Note: the PDK is modified. The flow below ran on IHP SG13G2 with a modified .lib file, in which the cells' delays, pin capacitances and power were randomly rescaled. The results are therefore not those of the original IHP SG13G2. The other PDK files (.lef, .gds, wire RC) are unchanged.

[config.mk]
export PLATFORM = ihp-sg13g2
export DESIGN_NAME = mystic_wb_pipe
export DESIGN_NICKNAME = d
export VERILOG_FILES = /design/src/rtl/mystic_wb_pipe.sv
export SDC_FILE = /design/constraint.sdc
export NUM_CORES = 1
export LEC_CHECK = 0
export ABC_CLOCK_PERIOD_IN_PS = 3100
export BUFFER_PORTS_ARGS = -buffer_cell sg13g2_buf_4
export CORE_MARGIN = 22
export CORE_UTILIZATION = 31
export DETAILED_ROUTE_END_ITERATION = 6
export GPL_TIMING_DRIVEN = 0
export LIB_FILES = /design/modified/sg13g2_stdcell_typ_1p20V_25C.lib
export REMOVE_ABC_BUFFERS = 1
export SYNTH_ARGS = -nofsm -noshare
export SYNTH_HDL_FRONTEND = slang
export SYNTH_SLANG_ARGS = --single-unit
[constraint.sdc]
create_clock -name clk_i -period 3.1 [get_ports clk_i]
set_input_delay 0.93 -clock clk_i [delete_from_list [all_inputs] [get_ports clk_i]]
set_output_delay 0.93 -clock clk_i [all_outputs]
set_load 0.05 [all_outputs]
[src/rtl/mystic_wb_pipe.sv]
// Writeback delay pipeline: carries register-file writes through DEPTH
// stages, commits them from the oldest stage and forwards pending results
// to operand lookups. Youngest matching stage wins a forwarding race.
module mystic_wb_pipe #(
    parameter int DEPTH  = 3,
    parameter int DATA_W = 64,
    parameter int ADDR_W = 5
) (
    input  logic              clk_i,
    input  logic              rstn_i,
    input  logic              stall_i,
    input  logic              flush_i,
    input  logic              in_valid_i,
    input  logic              in_we_i,
    input  logic [ADDR_W-1:0] in_rd_i,
    input  logic [DATA_W-1:0] in_data_i,
    output logic              out_valid_o,
    output logic              out_we_o,
    output logic [ADDR_W-1:0] out_rd_o,
    output logic [DATA_W-1:0] out_data_o,
    output logic              out_commit_o,
    input  logic [ADDR_W-1:0] rs1_i,
    input  logic [ADDR_W-1:0] rs2_i,
    output logic              fwd1_hit_o,
    output logic              fwd2_hit_o,
    output logic [DATA_W-1:0] fwd1_data_o,
    output logic [DATA_W-1:0] fwd2_data_o,
    output logic [3:0]        occupancy_o
);

    // Stage storage, index 0 is the youngest entry.
    logic [DEPTH-1:0] vld_q;
    logic [DEPTH-1:0] we_q;
    logic [ADDR_W-1:0] rd_q   [DEPTH];
    logic [DATA_W-1:0] data_q [DEPTH];

    // True when stage k holds a live write that can satisfy lookup index rs.
    function automatic logic stage_match(input logic v, input logic w,
                                         input logic [ADDR_W-1:0] rd,
                                         input logic [ADDR_W-1:0] rs);
        return v && w && (rd == rs) && (rs != '0);
    endfunction

    // Shift register: reset clears everything, flush kills valids only,
    // stall freezes the whole pipe and ignores the input entry.
    always_ff @(posedge clk_i) begin
        if (!rstn_i) begin
            vld_q <= '0;
            we_q  <= '0;
            for (int k = 0; k < DEPTH; k++) begin
                rd_q[k]   <= '0;
                data_q[k] <= '0;
            end
        end else if (flush_i) begin
            vld_q <= '0;
        end else if (!stall_i) begin
            vld_q[0]  <= in_valid_i;
            we_q[0]   <= in_we_i;
            rd_q[0]   <= in_rd_i;
            data_q[0] <= in_data_i;
            for (int k = 1; k < DEPTH; k++) begin
                vld_q[k]  <= vld_q[k-1];
                we_q[k]   <= we_q[k-1];
                rd_q[k]   <= rd_q[k-1];
                data_q[k] <= data_q[k-1];
            end
        end
    end

    assign out_valid_o = vld_q[DEPTH-1];
    assign out_we_o    = we_q[DEPTH-1];
    assign out_rd_o    = rd_q[DEPTH-1];
    assign out_data_o  = data_q[DEPTH-1];

    // A held entry only strobes once, on the cycle the stall releases.
    assign out_commit_o = out_valid_o & out_we_o & (out_rd_o != '0) & ~stall_i & ~flush_i;

    // Forwarding scan from oldest to youngest so the youngest match overrides.
    always_comb begin
        fwd1_hit_o  = 1'b0;
        fwd1_data_o = '0;
        fwd2_hit_o  = 1'b0;
        fwd2_data_o = '0;
        for (int k = DEPTH-1; k >= 0; k--) begin
            if (stage_match(vld_q[k], we_q[k], rd_q[k], rs1_i)) begin
                fwd1_hit_o  = 1'b1;
                fwd1_data_o = data_q[k];
            end
            if (stage_match(vld_q[k], we_q[k], rd_q[k], rs2_i)) begin
                fwd2_hit_o  = 1'b1;
                fwd2_data_o = data_q[k];
            end
        end
    end

    // Population count of live stages.
    always_comb begin
        occupancy_o = '0;
        for (int k = 0; k < DEPTH; k++) begin
            occupancy_o = occupancy_o + {3'b000, vld_q[k]};
        end
    end

endmodule

[ihp-sg13g2_excerpts/config.mk]
# Excerpt of ihp-sg13g2/config.mk
# The design's config.mk overrides what is set with ?=.
export DONT_USE_CELLS += \
sg13g2_lgcp_1 \
sg13g2_sighold \
sg13g2_slgcp_1 \
sg13g2_dfrbp_2
export CORE_MARGIN ?= 17.5
export PLACE_DENSITY ?= 0.65
export MIN_ROUTING_LAYER    ?= Metal2
export MAX_ROUTING_LAYER    ?= Metal5
[ihp-sg13g2_excerpts/tech.lef]
# Excerpt of ihp-sg13g2/lef/sg13g2_tech.lef
LAYER Metal1
  TYPE ROUTING ;
  DIRECTION HORIZONTAL ;
  PITCH 0.42 ;
  WIDTH 0.16 ;
END Metal1
LAYER Metal2
  TYPE ROUTING ;
  DIRECTION VERTICAL ;
  PITCH 0.48 ;
  WIDTH 0.20 ;
END Metal2
LAYER Metal3
  TYPE ROUTING ;
  DIRECTION HORIZONTAL ;
  PITCH 0.42 ;
  WIDTH 0.20 ;
END Metal3
LAYER Metal4
  TYPE ROUTING ;
  DIRECTION VERTICAL ;
  PITCH 0.48 ;
  WIDTH 0.20 ;
END Metal4
LAYER Metal5
  TYPE ROUTING ;
  DIRECTION HORIZONTAL ;
  PITCH 0.42 ;
  WIDTH 0.20 ;
END Metal5
# Excerpt of ihp-sg13g2/lef/sg13g2_stdcell.lef
SITE CoreSite
  CLASS CORE ;
  SIZE 0.48 BY 3.78 ;
END CoreSite
[ihp-sg13g2_excerpts/setRC.tcl]
# Excerpt of ihp-sg13g2/setRC.tcl
# kohm/um and pF/um, for estimates until the routed wires are extracted.
set_layer_rc -layer Metal2 -resistance 2.53519E-03 -capacitance 1.69121E-04
set_layer_rc -layer Metal3 -resistance 1.54329E-03 -capacitance 1.82832E-04
set_layer_rc -layer Metal4 -resistance 6.31424E-04 -capacitance 1.66454E-04
set_layer_rc -layer Metal5 -resistance 6.84051E-04 -capacitance 8.57431E-05
set_wire_rc -signal -resistance 2.07259E-03 -capacitance 1.73072E-04
set_wire_rc -clock -resistance 2.48603E-03 -capacitance 1.44812E-04
[ihp-sg13g2_excerpts/modified/cells.lib]
/* modified .lib: these are not the original PDK's values */
/* Excerpt of the modified library that the flow read. It holds, for a selection of cell families,
   the type with the most total area after synthesis (run 1). It also covers part of the worst setup
   path after synthesis (run 1). Delay tables are given for some arcs of that path, cut to the rows
   and columns near its slews and loads. The other tables are samples, cut to their first index
   points. Other cells, attributes and tables are omitted. */
/* /design/modified/sg13g2_stdcell_typ_1p20V_25C.lib (modified) */
library (sg13g2_stdcell_typ_1p20V_25C) {
  delay_model : table_lookup;
  capacitive_load_unit (1,pf);
  leakage_power_unit : "1pW";
  time_unit : "1ns";
  voltage_unit : "1V";
  nom_voltage : 1.2;
  power_lut_template (POWER_7x7ds1) {
    variable_1 : input_transition_time;
    variable_2 : total_output_net_capacitance;
  }
  lu_table_template (TIMING_DELAY_7x7ds1) {
    variable_1 : input_net_transition;
    variable_2 : total_output_net_capacitance;
  }
  power_lut_template (passive_POWER_7x1ds1) {
    variable_1 : input_transition_time;
  }
  cell (sg13g2_a21oi_2) {
    area : 14.5152;
    pin (Y) {
      direction : "output";
      function : "!((A1*A2)+B1)";
      max_capacitance : 0.6;
      timing () {
        related_pin : "A1";
        timing_sense : negative_unate;
        timing_type : combinational;
        cell_fall (TIMING_DELAY_7x7ds1) {
          index_1 ("0.0186, 0.0966");
          index_2 ("0.001, 0.0468");
          values ( \
            "0.0234614, 0.0868589", \
            "0.0414205, 0.114179" \
          );
        }
      }
    }
    pin (A1) {
      direction : "input";
      capacitance : 0.00621995;
      rise_capacitance : 0.00616118;
      fall_capacitance : 0.00627872;
    }
    pin (A2) {
      direction : "input";
      capacitance : 0.0065059;
      rise_capacitance : 0.00660336;
      fall_capacitance : 0.00640844;
    }
    pin (B1) {
      direction : "input";
      capacitance : 0.00603492;
      rise_capacitance : 0.00618637;
      fall_capacitance : 0.00588346;
    }
  }
  cell (sg13g2_a22oi_1) {
    area : 10.8486;
    cell_leakage_power : 236.071;
    pin (Y) {
      direction : "output";
      function : "!((A1*A2)+(B1*B2))";
      max_capacitance : 0.3;
      internal_power () {
        related_pin : "B2";
        rise_power (POWER_7x7ds1) {
          index_1 ("0.0186, 0.0966");
          index_2 ("0.001, 0.0234, 0.039");
          values ( \
            "0.00211273, 0.00231223, 0.0023026", \
            "0.00189653, 0.00212761, 0.00217694" \
          );
        }
      }
    }
    pin (A1) {
      direction : "input";
      capacitance : 0.00332086;
      rise_capacitance : 0.00329621;
      fall_capacitance : 0.00334552;
    }
    pin (A2) {
      direction : "input";
      capacitance : 0.00331239;
      rise_capacitance : 0.00336735;
      fall_capacitance : 0.00325743;
    }
    pin (B1) {
      direction : "input";
      capacitance : 0.00325052;
      rise_capacitance : 0.0033973;
      fall_capacitance : 0.00310375;
    }
    pin (B2) {
      direction : "input";
      capacitance : 0.00322647;
      rise_capacitance : 0.00329431;
      fall_capacitance : 0.00315864;
    }
  }
  cell (sg13g2_and2_1) {
    area : 9.072;
    cell_leakage_power : 305.494;
    pin (X) {
      direction : "output";
      function : "(A*B)";
      max_capacitance : 0.3;
      timing () {
        related_pin : "B";
        timing_sense : positive_unate;
        timing_type : combinational;
        cell_fall (TIMING_DELAY_7x7ds1) {
          index_1 ("0.0186, 0.0966");
          index_2 ("0.001, 0.0234");
          values ( \
            "0.041168, 0.0790366", \
            "0.0652352, 0.103861" \
          );
        }
      }
    }
    pin (A) {
      direction : "input";
      capacitance : 0.00292394;
      rise_capacitance : 0.00292603;
      fall_capacitance : 0.00292185;
    }
    pin (B) {
      direction : "input";
      capacitance : 0.00291654;
      rise_capacitance : 0.00297792;
      fall_capacitance : 0.00285515;
    }
  }
  cell (sg13g2_buf_1) {
    area : 7.2576;
    cell_leakage_power : 253.729;
    pin (X) {
      direction : "output";
      function : "A";
      max_capacitance : 0.3;
    }
    pin (A) {
      direction : "input";
      capacitance : 0.00228602;
      rise_capacitance : 0.00231566;
      fall_capacitance : 0.00225639;
    }
  }
  cell (sg13g2_buf_8) {
    area : 23.5872;
    pin (X) {
      direction : "output";
      function : "A";
      max_capacitance : 2.4;
      timing () {
        related_pin : "A";
        timing_sense : positive_unate;
        timing_type : combinational;
        cell_rise (TIMING_DELAY_7x7ds1) {
          index_1 ("0.0966, 0.174, 0.3294");
          index_2 ("0.001, 0.1872, 0.312");
          values ( \
            "0.0599542, 0.107325, 0.135304", \
            "0.0756966, 0.124324, 0.152243", \
            "0.0984602, 0.149944, 0.177637" \
          );
        }
      }
    }
    pin (A) {
      direction : "input";
      capacitance : 0.00865144;
      rise_capacitance : 0.00879594;
      fall_capacitance : 0.00850695;
    }
  }
  cell (sg13g2_dfrbpq_1) {
    area : 48.9888;
    cell_leakage_power : 684.091;
    pin (Q) {
      direction : "output";
      function : "IQ";
      max_capacitance : 0.3;
      timing () {
        related_pin : "CLK";
        timing_sense : non_unate;
        timing_type : rising_edge;
        cell_rise (TIMING_DELAY_7x7ds1) {
          index_1 ("0.0186, 0.0966");
          index_2 ("0.001, 0.0234");
          values ( \
            "0.173506, 0.245927", \
            "0.21521, 0.288269" \
          );
        }
      }
    }
    pin (CLK) {
      direction : "input";
      capacitance : 0.0026312;
      rise_capacitance : 0.00282088;
      fall_capacitance : 0.00240989;
      internal_power () {
        rise_power (passive_POWER_7x1ds1) {
          index_1 ("0.0186, 0.0966");
          values ( \
            "0.00983165, 0.00948784" \
          );
        }
      }
    }
    pin (D) {
      direction : "input";
      capacitance : 0.00134864;
      rise_capacitance : 0.00133905;
      fall_capacitance : 0.00135823;
    }
    pin (RESET_B) {
      direction : "input";
      capacitance : 0.00483233;
      rise_capacitance : 0.00484176;
      fall_capacitance : 0.00482446;
    }
    ff (IQ,IQN) {
      clear : "RESET_B'";
      clocked_on : "CLK";
      next_state : "D";
    }
  }
  cell (sg13g2_inv_1) {
    area : 5.4432;
    cell_leakage_power : 93.8748;
    pin (Y) {
      direction : "output";
      function : "!(A)";
      max_capacitance : 0.3;
      timing () {
        related_pin : "A";
        timing_sense : negative_unate;
        timing_type : combinational;
        cell_rise (TIMING_DELAY_7x7ds1) {
          index_1 ("0.0186, 0.0966, 0.174");
          index_2 ("0.001, 0.0234");
          values ( \
            "0.0150122, 0.0619747", \
            "0.0290784, 0.0929867", \
            "0.0361053, 0.117552" \
          );
        }
      }
      internal_power () {
        related_pin : "A";
        rise_power (POWER_7x7ds1) {
          index_1 ("0.0186, 0.0966, 0.174");
          index_2 ("0.001, 0.0234");
          values ( \
            "0.0012147, 0.00156202", \
            "0.00121434, 0.00136868", \
            "0.00136112, 0.00132412" \
          );
        }
      }
    }
    pin (A) {
      direction : "input";
      capacitance : 0.00312552;
      rise_capacitance : 0.00318193;
      fall_capacitance : 0.00306912;
    }
  }
  cell (sg13g2_nand4_1) {
    area : 10.8864;
    cell_leakage_power : 173.986;
    pin (Y) {
      direction : "output";
      function : "!(A*B*C*D)";
      max_capacitance : 0.3;
      timing () {
        related_pin : "A";
        timing_sense : negative_unate;
        timing_type : combinational;
        cell_rise (TIMING_DELAY_7x7ds1) {
          index_1 ("0.0186, 0.0966");
          index_2 ("0.001, 0.0234, 0.039");
          values ( \
            "0.0226212, 0.0753245, 0.111211", \
            "0.043596, 0.111218, 0.148188" \
          );
        }
      }
    }
    pin (A) {
      direction : "input";
      capacitance : 0.0022394;
      rise_capacitance : 0.00226393;
      fall_capacitance : 0.00221487;
    }
    pin (B) {
      direction : "input";
      capacitance : 0.00234807;
      rise_capacitance : 0.00242344;
      fall_capacitance : 0.00227268;
    }
    pin (C) {
      direction : "input";
      capacitance : 0.00236267;
      rise_capacitance : 0.00244797;
      fall_capacitance : 0.00227738;
    }
    pin (D) {
      direction : "input";
      capacitance : 0.00233949;
      rise_capacitance : 0.00243459;
      fall_capacitance : 0.00224439;
    }
  }
  cell (sg13g2_nor4_1) {
    area : 10.8864;
    cell_leakage_power : 136.674;
    pin (Y) {
      direction : "output";
      function : "!(A+B+C+D)";
      max_capacitance : 0.3;
    }
    pin (A) {
      direction : "input";
      capacitance : 0.00244913;
      rise_capacitance : 0.00242097;
      fall_capacitance : 0.00247729;
    }
    pin (B) {
      direction : "input";
      capacitance : 0.00246246;
      rise_capacitance : 0.00245497;
      fall_capacitance : 0.00246994;
    }
    pin (C) {
      direction : "input";
      capacitance : 0.00243731;
      rise_capacitance : 0.00244866;
      fall_capacitance : 0.00242595;
    }
    pin (D) {
      direction : "input";
      capacitance : 0.00232272;
      rise_capacitance : 0.00239806;
      fall_capacitance : 0.0022474;
    }
  }
  cell (sg13g2_nor4_2) {
    area : 21.7728;
    pin (Y) {
      direction : "output";
      function : "!(A+B+C+D)";
      max_capacitance : 0.6;
      timing () {
        related_pin : "B";
        timing_sense : negative_unate;
        timing_type : combinational;
        cell_rise (TIMING_DELAY_7x7ds1) {
          index_1 ("0.0186, 0.0966, 0.174");
          index_2 ("0.001, 0.0468");
          values ( \
            "0.0957618, 0.343088", \
            "0.118595, 0.367117", \
            "0.133456, 0.386228" \
          );
        }
      }
    }
    pin (A) {
      direction : "input";
      capacitance : 0.00472228;
      rise_capacitance : 0.00466773;
      fall_capacitance : 0.00477683;
    }
    pin (B) {
      direction : "input";
      capacitance : 0.00468807;
      rise_capacitance : 0.00467384;
      fall_capacitance : 0.00470229;
    }
    pin (C) {
      direction : "input";
      capacitance : 0.00465109;
      rise_capacitance : 0.00467412;
      fall_capacitance : 0.00462806;
    }
    pin (D) {
      direction : "input";
      capacitance : 0.00453786;
      rise_capacitance : 0.00468932;
      fall_capacitance : 0.00438639;
    }
  }
  cell (sg13g2_or2_1) {
    area : 9.072;
    cell_leakage_power : 214.854;
    pin (X) {
      direction : "output";
      function : "(A+B)";
      max_capacitance : 0.3;
      timing () {
        related_pin : "B";
        timing_sense : positive_unate;
        timing_type : combinational;
        cell_fall (TIMING_DELAY_7x7ds1) {
          index_1 ("0.0186, 0.0966, 0.174");
          index_2 ("0.001, 0.0234");
          values ( \
            "0.0946179, 0.165875", \
            "0.129775, 0.201983", \
            "0.154709, 0.228584" \
          );
        }
      }
    }
    pin (A) {
      direction : "input";
      capacitance : 0.00241938;
      rise_capacitance : 0.00241011;
      fall_capacitance : 0.00242863;
    }
    pin (B) {
      direction : "input";
      capacitance : 0.00225118;
      rise_capacitance : 0.00230198;
      fall_capacitance : 0.00220036;
    }
  }
  cell (sg13g2_tiehi) {
    area : 7.2576;
    cell_leakage_power : 142.843;
    pin (L_HI) {
      direction : "output";
      function : "1";
    }
  }
  cell (sg13g2_xnor2_1) {
    area : 14.5152;
    cell_leakage_power : 259.04;
    pin (Y) {
      direction : "output";
      function : "!(A^B)";
      max_capacitance : 0.3;
      timing () {
        related_pin : "A";
        timing_sense : non_unate;
        timing_type : combinational;
        cell_rise (TIMING_DELAY_7x7ds1) {
          index_1 ("0.0186, 0.0966, 0.174");
          index_2 ("0.001, 0.0234");
          values ( \
            "0.0533082, 0.182687", \
            "0.080299, 0.214211", \
            "0.0970663, 0.24144" \
          );
        }
      }
    }
    pin (A) {
      direction : "input";
      capacitance : 0.00466609;
      rise_capacitance : 0.00469363;
      fall_capacitance : 0.00463854;
    }
    pin (B) {
      direction : "input";
      capacitance : 0.0042233;
      rise_capacitance : 0.00424098;
      fall_capacitance : 0.00420562;
    }
  }
}
The following results are with the modified .lib, not the original.
# ---- Cells and area after synthesis (run 1), for the excerpt's cell types
# lib_cell n total_area_um2
set synth_cell_usage {}
lappend synth_cell_usage {dfrbpq_1 213 10434.6}
lappend synth_cell_usage {a22oi_1 338 3666.8}
lappend synth_cell_usage {inv_1 276 1502.3}
lappend synth_cell_usage {nand4_1 132 1437.0}
lappend synth_cell_usage {buf_1 136 987.0}
lappend synth_cell_usage {xnor2_1 24 348.4}
lappend synth_cell_usage {and2_1 34 308.4}
lappend synth_cell_usage {buf_8 10 235.9}
lappend synth_cell_usage {a21oi_2 10 145.2}
lappend synth_cell_usage {nor4_1 6 65.3}
lappend synth_cell_usage {nor4_2 2 43.5}
lappend synth_cell_usage {or2_1 2 18.1}
lappend synth_cell_usage {tiehi 1 7.3}
lappend synth_cell_usage {{types not in the excerpt (13)} 224 2099.3}
lappend synth_cell_usage {{all cells} 1408 21299.2}

# ---- Cell delays on the worst setup path before layout (run 1)
# Ideal clock, no wire load.
dict set report synth_launch {
  path_kind {input -> output}
  input_arrival_ns 0.9300
}
# lib_cell arc edge_in_out in_slew_ns fanout load_cap_pF cell_delay_ns out_arrival_ns
set synth_path_arcs {}
lappend synth_path_arcs {or2_1 B->X fall->fall 0.0000 2 0.0060 0.1022 1.0322}
lappend synth_path_arcs {and2_1 B->X fall->fall 0.0408 1 0.0047 0.0543 1.0864}
lappend synth_path_arcs {nor4_2 B->Y fall->rise 0.0178 5 0.0216 0.2066 1.2931}
lappend synth_path_arcs {buf_8 A->X rise->rise 0.2172 10 0.0616 0.0981 1.3912}
lappend synth_path_arcs {a21oi_2 A1->Y rise->fall 0.0328 1 0.0031 0.0297 1.4209}
lappend synth_path_arcs {a22oi_1 B1->Y fall->rise 0.0209 1 0.0500 0.2236 1.6446}
dict set report synth_capture {
  arrival_ns 1.6446
  required_ns 2.1700
  slack_ns 0.5254
}

The following results are with the modified .lib, not the original.
==> results of run 1 <==
-- layout by cell type, fill, tap and decap left out, drive strengths merged --
cell,count
xor2,6
tiehi,213
a22oi,338
nor4,8
nor2b,2
and4,2
and2,34
a21oi,134
a221oi,2
tielo,2
dfrbpq,213
or2,2
nand4,132
nand2b,5
inv,276
nand2,12
xnor2,24
nor2,7
buf,521
-- timing repair --
item                       in CTS  in global routing
gates resized for setup        14                 17
setup buffers                   4                  0
pin swaps                       2                  1
setup endpoints to repair      61                 56
-- state kept, by name, indices dropped and copies added (netlist names) --
register	count
we_q	3
rd_q	15
data_q	192
vld_q	3
-- layer usage --
layer   global-route usage (%)  vias to the layer above  routed length, um
Metal2                    22.7                     5965              34000
Metal3                    16.3                      585              34000
Metal1                       -                     5952                  -
Metal4                   0.558                       17               3690
Metal5                  0.0731                        -                179
-- worst reg2reg max path: stages (launching register included) --
cell	delay [ps]
dfrbpq_1	250
nand2b_1	70
a21oi_1	50
-- stage by stage --
stage	TNS [ps]	power [mW]	cells
floorplan	-1036150	3.57	1412
global placement	-1993460	3.69	1700
detailed placement	-3980	3.72	1902
CTS	0	6.07	1938
global route	0	6.20	1933
finish	0	6.06	1933
-- logic make-up (layout without fill, tap and decap cells) --
family	after synthesis	after routing	synth area share [%]
other cells	2	215	0.0681
buf+inv	485	797	15.7
flops	213	213	49.0
compound gates	474	474	23.3
xor+xnor	30	30	2.04
simple gates	204	204	9.92
-- synth_stat cells (all sizes together), types with 2 or more instances --
library cell and n:
and4 2, xnor2 24, and2 34, buf 209
a221oi 2, a21oi 134, a22oi 338, nand2 12
nor2 7, nor4 8, nand4 132, xor2 6
inv 276, nand2b 5, dfrbpq 213, or2 2
nor2b 2
-- cell type report --
cell class / instances / area, um^2
multi-input combinational: 708 / 7570
clock buffer: 34 / 1410
timing repair buffer: 487 / 5690
fill: 4281 / 40200
tie: 215 / 1560
sequential: 213 / 10400
inverter: 276 / 1500
-- where the power goes --
group          internal, mW  total [mW]  switching (mW)
Sequential             3.39        3.43          0.0363
Combinational        0.0989       0.285           0.185
Clock                  1.50        2.35           0.841
Total                  4.99        6.06            1.06
-- path summary, 6_finish.rpt --
| path | start | slack, ps | cells after the start | endpoint |
|---|---|---|---|---|
| setup / recovery | rs2_i[0] | 90 | 12 | fwd2_data_o[27] |
| hold / removal | data_q[0][43] | 300 | 2 | data_q[0][107] |
| setup reg to reg | vld_q[1] | 2590 | 2 | vld_q[2] |
| hold reg to reg | data_q[0][43] | 300 | 2 | data_q[0][107] |
==> flow_summary.toml, run 1 <==
[run_status]
status = "finished clean"

[placement]
placed_area_um2 = 26700
pre_cts_ws_ps = -156
io_buffers = 288
hpwl_mm = 56.8
gp_congestion = 0.558

[logic_synthesis]
yosysWarnings = 1
yosys.area.top_type_share_pct = 49.0
ys_seq_area_share_pct = 49.0
synth_seq_cells = 213
syn-instance-count = 1408
synth_area_leaders = "dfrbpq_1, a22oi_1, inv_1"
synth_ff_type = "dfrbpq_1"
avgSynthCellArea_um2 = 15.1
yosys.area.top_type = "dfrbpq_1"
synth_cell_types = 26
netlist_area_um2 = 21300

[sta]
rsz0062_at_grt = "false"
final-setup-viol-count = 0
slew_headroom_pct = 88.7
tightest_slew_ps = 284
drv_fanout = 0
fin_crit_ps = 3010
max_freq_mhz = 332
fin_ws_ps = 91.6
fin_crit_sh_pct = 97.0
timing.hold.ws_ps = 300
hold_viol = 0
skew_ps = 4.83
maxSlewViolCount = 0

[worst_setup_path]
cp_top_family = "buffers and inverters"
crit_top_cell = "buf_2"
cp-end-kind = "output pin"
critPathArrivalTime_ps = 2080
crit_type = "input pin to output pin"
path_cells = "buf_4 -> xnor2_1 -> nand4_1 -> nor4_2 -> buf_2 -> buf_2 -> buf_1 -> buf_2 -> buf_1 -> a21oi_1 -> a22oi_1 -> buf_4"
cpPeakStageDelay_ps = 130
path_buf_inv = 7
critPathLaunchType = "input pin"
worstPathRequired_ps = 2170
crit_fanout = 8
slowest_stage = "buf_1"

[run]
timing.max_cap.violations = 0

[floorplan]
fp.coreArea_um2 = 68400
ioPinCount = 291
num_rows = 69
die-height_um = 306
start_util_pct = 31.2
die_w_um = 306
taps = 0
die_area_um2 = 93800

[route]
wl_per_cell_um = 37.2
drt_iter0_drc = 734
drt-vias-per-instance = 6.48
dr_total_vias = 12500
routed_wl_mm = 71.9
route.detailed.drc = 0
firstDrtPassIters = 5
ant_nets = 0

[layout]
layout.nets = 2018
syn_to_final_growth_pct = 32.2
stdcell_area_um2 = 28200
diodes = 0
drive_gt1_share_pct = 19.1
final_util_pct = 41.2

[global_route]
grt_pass1_wl_mm = 102
grt-ovfl-total = 0
grtUsageTotal_pct = 9.74
grt_pass1_vias = 12300
antenna_found_initial = 0
grt_max_degree = 9

[clocking]
cts_root_buf = "buf_8"
insertion_delay_ps = 190
max-clock-path-buffers = 3
numCtsBuffers = 32
clk_pin_slew_ps = 20
htreeDepth = 2
cts.sinks = 213
cts_tree = "built"
hold_buffers = 0

[worst_hold_path]
min_path_type = "flip-flop to flip-flop"

[power_and_ir_drop]
vdd.ir_drop.worst_mv = 6.21
total_leakage_power_nw = 6370
power.density_nw_per_um2 = 215
Power figures use the tool's default switching activity.
==> inputs of run 2 (changes only) <==
CORE_ASPECT_RATIO = 0.5   (was not set)
CTS_CLUSTER_SIZE = 8   (was not set)
GPL_TIMING_DRIVEN = not set   (was 0)
The following results are with the modified .lib, not the original.
==> run 2 against run 1 <==
  * Critical path depth decreased by 3
  * Register-to-register slack is essentially flat
  * Hold slack improved by 1.6 ps
  * Clock skew down 1.2 ps
  * Global-route usage shrank 2.1 points
  * First-iteration DRC count up 13%
  * Clock power grew 3%
  * Sequential power about the same
  * Fmax up 6.7%
  * Non-clock buffer count increased by 13
  * Cell count is 0.67% higher
  * Routed wire length down 20%
==> flow_summary.toml, run 2 (synthesis gave the netlist of run 1 again) <==
[sta]
skew_ps = 3.58
final-setup-viol-count = 0
fin_ws_ps = 280
tightest_slew_ps = 452
fin_crit_sh_pct = 91.0
timing.hold.ws_ps = 302
fin_crit_ps = 2820
rsz0062_at_grt = "false"
maxSlewViolCount = 0
slew_headroom_pct = 82.0
hold_viol = 0
drv_fanout = 0
max_freq_mhz = 355

[clocking]
max-clock-path-buffers = 3
hold_buffers = 0
numCtsBuffers = 32
cts.sinks = 213
postCtsSetupBuffers = 0
clk_pin_slew_ps = 10
htreeDepth = 2
cts_tree = "built"
cts-resized-gates = 0
cts_root_buf = "buf_16"
insertion_delay_ps = 150

[placement]
gp_congestion = 0.466
io_buffers = 288
pre_cts_ws_ps = 321
hpwl_mm = 48.2
dpl.cell_count = 1912

[global_route]
grt-ovfl-total = 0
grt_pass1_wl_mm = 85.8
grtUsageTotal_pct = 7.60
grt_max_degree = 9
antenna_found_initial = 0
grt_pass1_vias = 11500

[run_status]
status = "finished clean"

[floorplan]
die-height_um = 229
taps = 0
ioPinCount = 291
die_w_um = 415
fp.coreArea_um2 = 67200
die_area_um2 = 95200
num_rows = 48
start_util_pct = 31.7

[power_and_ir_drop]
power.density_nw_per_um2 = 215
vdd.ir_drop.worst_mv = 6.58
power.total_mw = 6.13
total_leakage_power_nw = 6160

[run]
timing.max_cap.violations = 0

[layout]
diodes = 0
final_common_cell = "a22oi_1"
largest_register = "data_q"
layout.nets = 2031
final_cell_mix = "a22oi_1, buf_4, inv_1"
top_regs = "data_q (192), rd_q (15)"
largest_register_ffs = 192
syn_to_final_growth_pct = 33.5
drive_gt1_share_pct = 19.1
fin_cells = 1946

[worst_setup_path]
path_cells = "buf_4 -> nor4_2 -> a221oi_1 -> nand2_1 -> buf_1 -> buf_1 -> nand4_1 -> a22oi_1 -> buf_4"
rr_worst_depth = 2
cpPeakStageDelay_ps = 160
cp-end-kind = "output pin"
worstPathRequired_ps = 2170
slowest_stage = "nor4_2"
crit_fanout = 8
critPathArrivalTime_ps = 1890
crit_type = "input pin to output pin"
critPathLaunchType = "input pin"

[route]
drt-vias-per-instance = 6.12
ant_nets = 0
firstDrtPassIters = 5
dr_total_vias = 11900
routed_wl_mm = 57.8
wl_per_cell_um = 29.7
drt_iter0_drc = 833
route.detailed.drc = 0

[worst_hold_path]
min_path_type = "flip-flop to flip-flop"
hold_depth = 2
-- run 2: cell types whose count changed in the layout (fill, tap and decap cells not counted), sizes merged --
cell	previous run	this run
buf	521	534
-- run 2: metal layers --
metal,vias up,part of all wire [%],track usage (%),routed length (um)
Metal2,5470,61,22.3,35300
Metal3,482,33,9.40,19400
Metal4,0,5.5,0.226,3190
Metal1,5952,-,-,-
Metal5,-,0,0,0
-- run 2: worst max-delay path: cells and delay by family --
family | cells | cell delay, ps
buffers and inverters | 4 | 380
AOI/OAI and AO/OA | 2 | 160
and+or+nand+nor | 3 | 410
-- run 2: final cells by class --
type,count,area [um^2]
Sequential cell,213,10400
Inverter,276,1500
Clock buffer,34,1520
Multi-Input combinational cell,708,7530
Tie cell,215,1560
Fill cell,4181,38800
Timing Repair Buffer,500,5910
-- run 2: path summary, 6_finish.rpt --
path | start | end | slack (ps)
worst max-delay path | rs2_i[2] | fwd2_data_o[27] | 280
worst min-delay path | data_q[0][32] | data_q[0][96] | 300
worst min register to register | data_q[0][32] | data_q[0][96] | 300
worst max register to register | rd_q[0][12] | rd_q[0][12] | 2580
-- run 2: metrics by stage --
step	area [um^2]	utilization [%]	TNS (ps)
3_5_place_dp	26900	40.1	0
3_3_place_gp	26900	40.1	0
6_report	28500	42.3	0
5_1_grt	28500	42.3	0
2_1_floorplan	21000	-	-1036150
4_1_cts	28500	42.3	0
-- run 2: power breakdown --
| part | total [mW] | switching, mW | internal [mW] |
|---|---|---|---|
| Combinational | 0.270 | 0.167 | 0.103 |
| Sequential | 3.44 | 0.0419 | 3.39 |
| Clock | 2.42 | 0.793 | 1.62 |
==> inputs of run 3 (changes only) <==
CTS_BUF_LIST = sg13g2_buf_4   (was not set)
PLACE_DENSITY = 0.6   (was not set)
The following results are with the modified .lib, not the original.
==> run 3 against run 2 <==
  * Non-clock buffer count decreased by 6
  * Die area unchanged
  * Fmax decreased by 2.9%
  * Final area is 2.8% lower
  * Largest cell class unchanged
  * Critical path type unchanged
  * Cell count is 1.6% higher
  * Combinational power hardly changed
==> flow_summary.toml, run 3 (synthesis gave the netlist of run 1 again) <==
[power_and_ir_drop]
total_leakage_power_nw = 6190
power.total_mw = 5.00
vdd.ir_drop.worst_mv = 5.53
power.density_nw_per_um2 = 181

[sta]
rsz0062_at_grt = "false"
fin_crit_ps = 2910
maxSlewViolCount = 0
final-setup-viol-count = 0
slew_headroom_pct = 87.5
hold_viol = 0
tightest_slew_ps = 313
fin_crit_sh_pct = 93.7
finalSetupTns_ps = 0
drv_fanout = 0
max_freq_mhz = 344
skew_ps = 11.3

[clocking]
numCtsBuffers = 44
cts_root_buf = "buf_4"
cts_tree = "built"
cts.sinks = 213
max-clock-path-buffers = 3
cts-resized-gates = 0
clk_pin_slew_ps = 30
postCtsSetupBuffers = 0
htreeDepth = 3
hold_buffers = 0
insertion_delay_ps = 240

[worst_setup_path]
crit_fanout = 8
crit_top_cell = "buf_1"
critPathLaunchType = "input pin"
critPathArrivalTime_ps = 1980
cpPeakStageDelay_ps = 210
cp-end-kind = "output pin"
crit_type = "input pin to output pin"
path_cells = "buf_4 -> xnor2_1 -> nand4_1 -> nor4_1 -> buf_2 -> buf_1 -> buf_1 -> buf_1 -> a22oi_1 -> buf_4"
cp_top_family = "buffers and inverters"
slowest_stage = "nor4_1"
worstPathRequired_ps = 2170
path_buf_inv = 6

[layout]
stdcell_area_um2 = 27700
largest_register_ffs = 192
final_cell_mix = "buf_4, a22oi_1, inv_1"
drive_gt1_share_pct = 19.9
final_common_cell = "buf_4"
seq_area_um2 = 10400
diodes = 0
top_regs = "data_q (192), rd_q (15)"
largest_register = "data_q"
layout.nets = 2037
syn_to_final_growth_pct = 29.8
fin_cells = 1977
multi_input_area_um2 = 7530
nFillCells = 4276

[route]
routed_wl_mm = 58.3
route.detailed.drc = 0
dr_total_vias = 11800
wl_per_cell_um = 29.5
firstDrtPassIters = 5
drt-vias-per-instance = 5.97
drt_iter0_drc = 772
ant_nets = 0

[floorplan]
die_area_um2 = 95200
fp.coreArea_um2 = 67200
die_w_um = 415
taps = 0
num_rows = 48
start_util_pct = 31.7
ioPinCount = 291
die-height_um = 229

[global_route]
grt_max_degree = 9
grtUsageTotal_pct = 7.73
antenna_found_initial = 0
grt_pass1_vias = 11500
grt-ovfl-total = 0
grt_pass1_wl_mm = 86.3

[placement]
gp_congestion = 0.491
io_buffers = 288
hpwl_mm = 48.5
placed_area_um2 = 26800
dpl.cell_count = 1906

[run]
timing.max_cap.violations = 0

[worst_hold_path]
min_path_type = "flip-flop to flip-flop"

[run_status]
status = "finished clean"
## run 3: power breakdown
| group | switching, mW | total [mW] | internal, mW |
|---|---|---|---|
| Combinational | 0.168 | 0.268 | 0.0993 |
| Sequential | 0.0412 | 3.42 | 3.38 |
| Clock | 0.680 | 1.31 | 0.627 |
| Total | 0.890 | 5.00 | 4.11 |
## run 3: per-layer routing
layer	global-route usage [%]	wire (um)
Metal4	0.109	2520
Metal2	22.3	35400
Metal3	10.0	20300
Metal5	0	35
## run 3: path summary, 6_finish.rpt
check | startpoint | endpoint | slack, ps | cells past startpoint
worst max-delay path | rs1_i[3] | fwd1_data_o[56] | 190 | 10
worst min-delay path | data_q[0][31] | data_q[0][95] | 300 | 2
worst min register to register | data_q[0][31] | data_q[0][95] | 300 | 2
worst max register to register | rd_q[0][13] | rd_q[0][13] | 2590 | 2
## run 3: layout make-up
| type | instances | share of cell area, % |
|---|---|---|
| tie cells | 215 | 5.64 |
| flip-flops and latches | 213 | 37.7 |
| clock inverters | 22 | 0.538 |
| multi-input cells | 708 | 27.2 |
| inverters | 276 | 5.43 |
| repair buffers | 494 | 20.9 |
| clock buffers | 49 | 2.57 |
## run 3: worst reg2reg max path: stages (launching register included)
cell and delay (ps):
dfrbpq_1 290, a22oi_1 70, inv_1 30
## run 3: through the flow
stage	worst slack (ps)	hold WS [ps]	util [%]
final	195	303	41.1
after global routing	111	317	41.1
after CTS	221	305	41.1
after detailed placement	225	295	39.9
after global placement	309	292	39.9
after floorplan	-4840	279	-
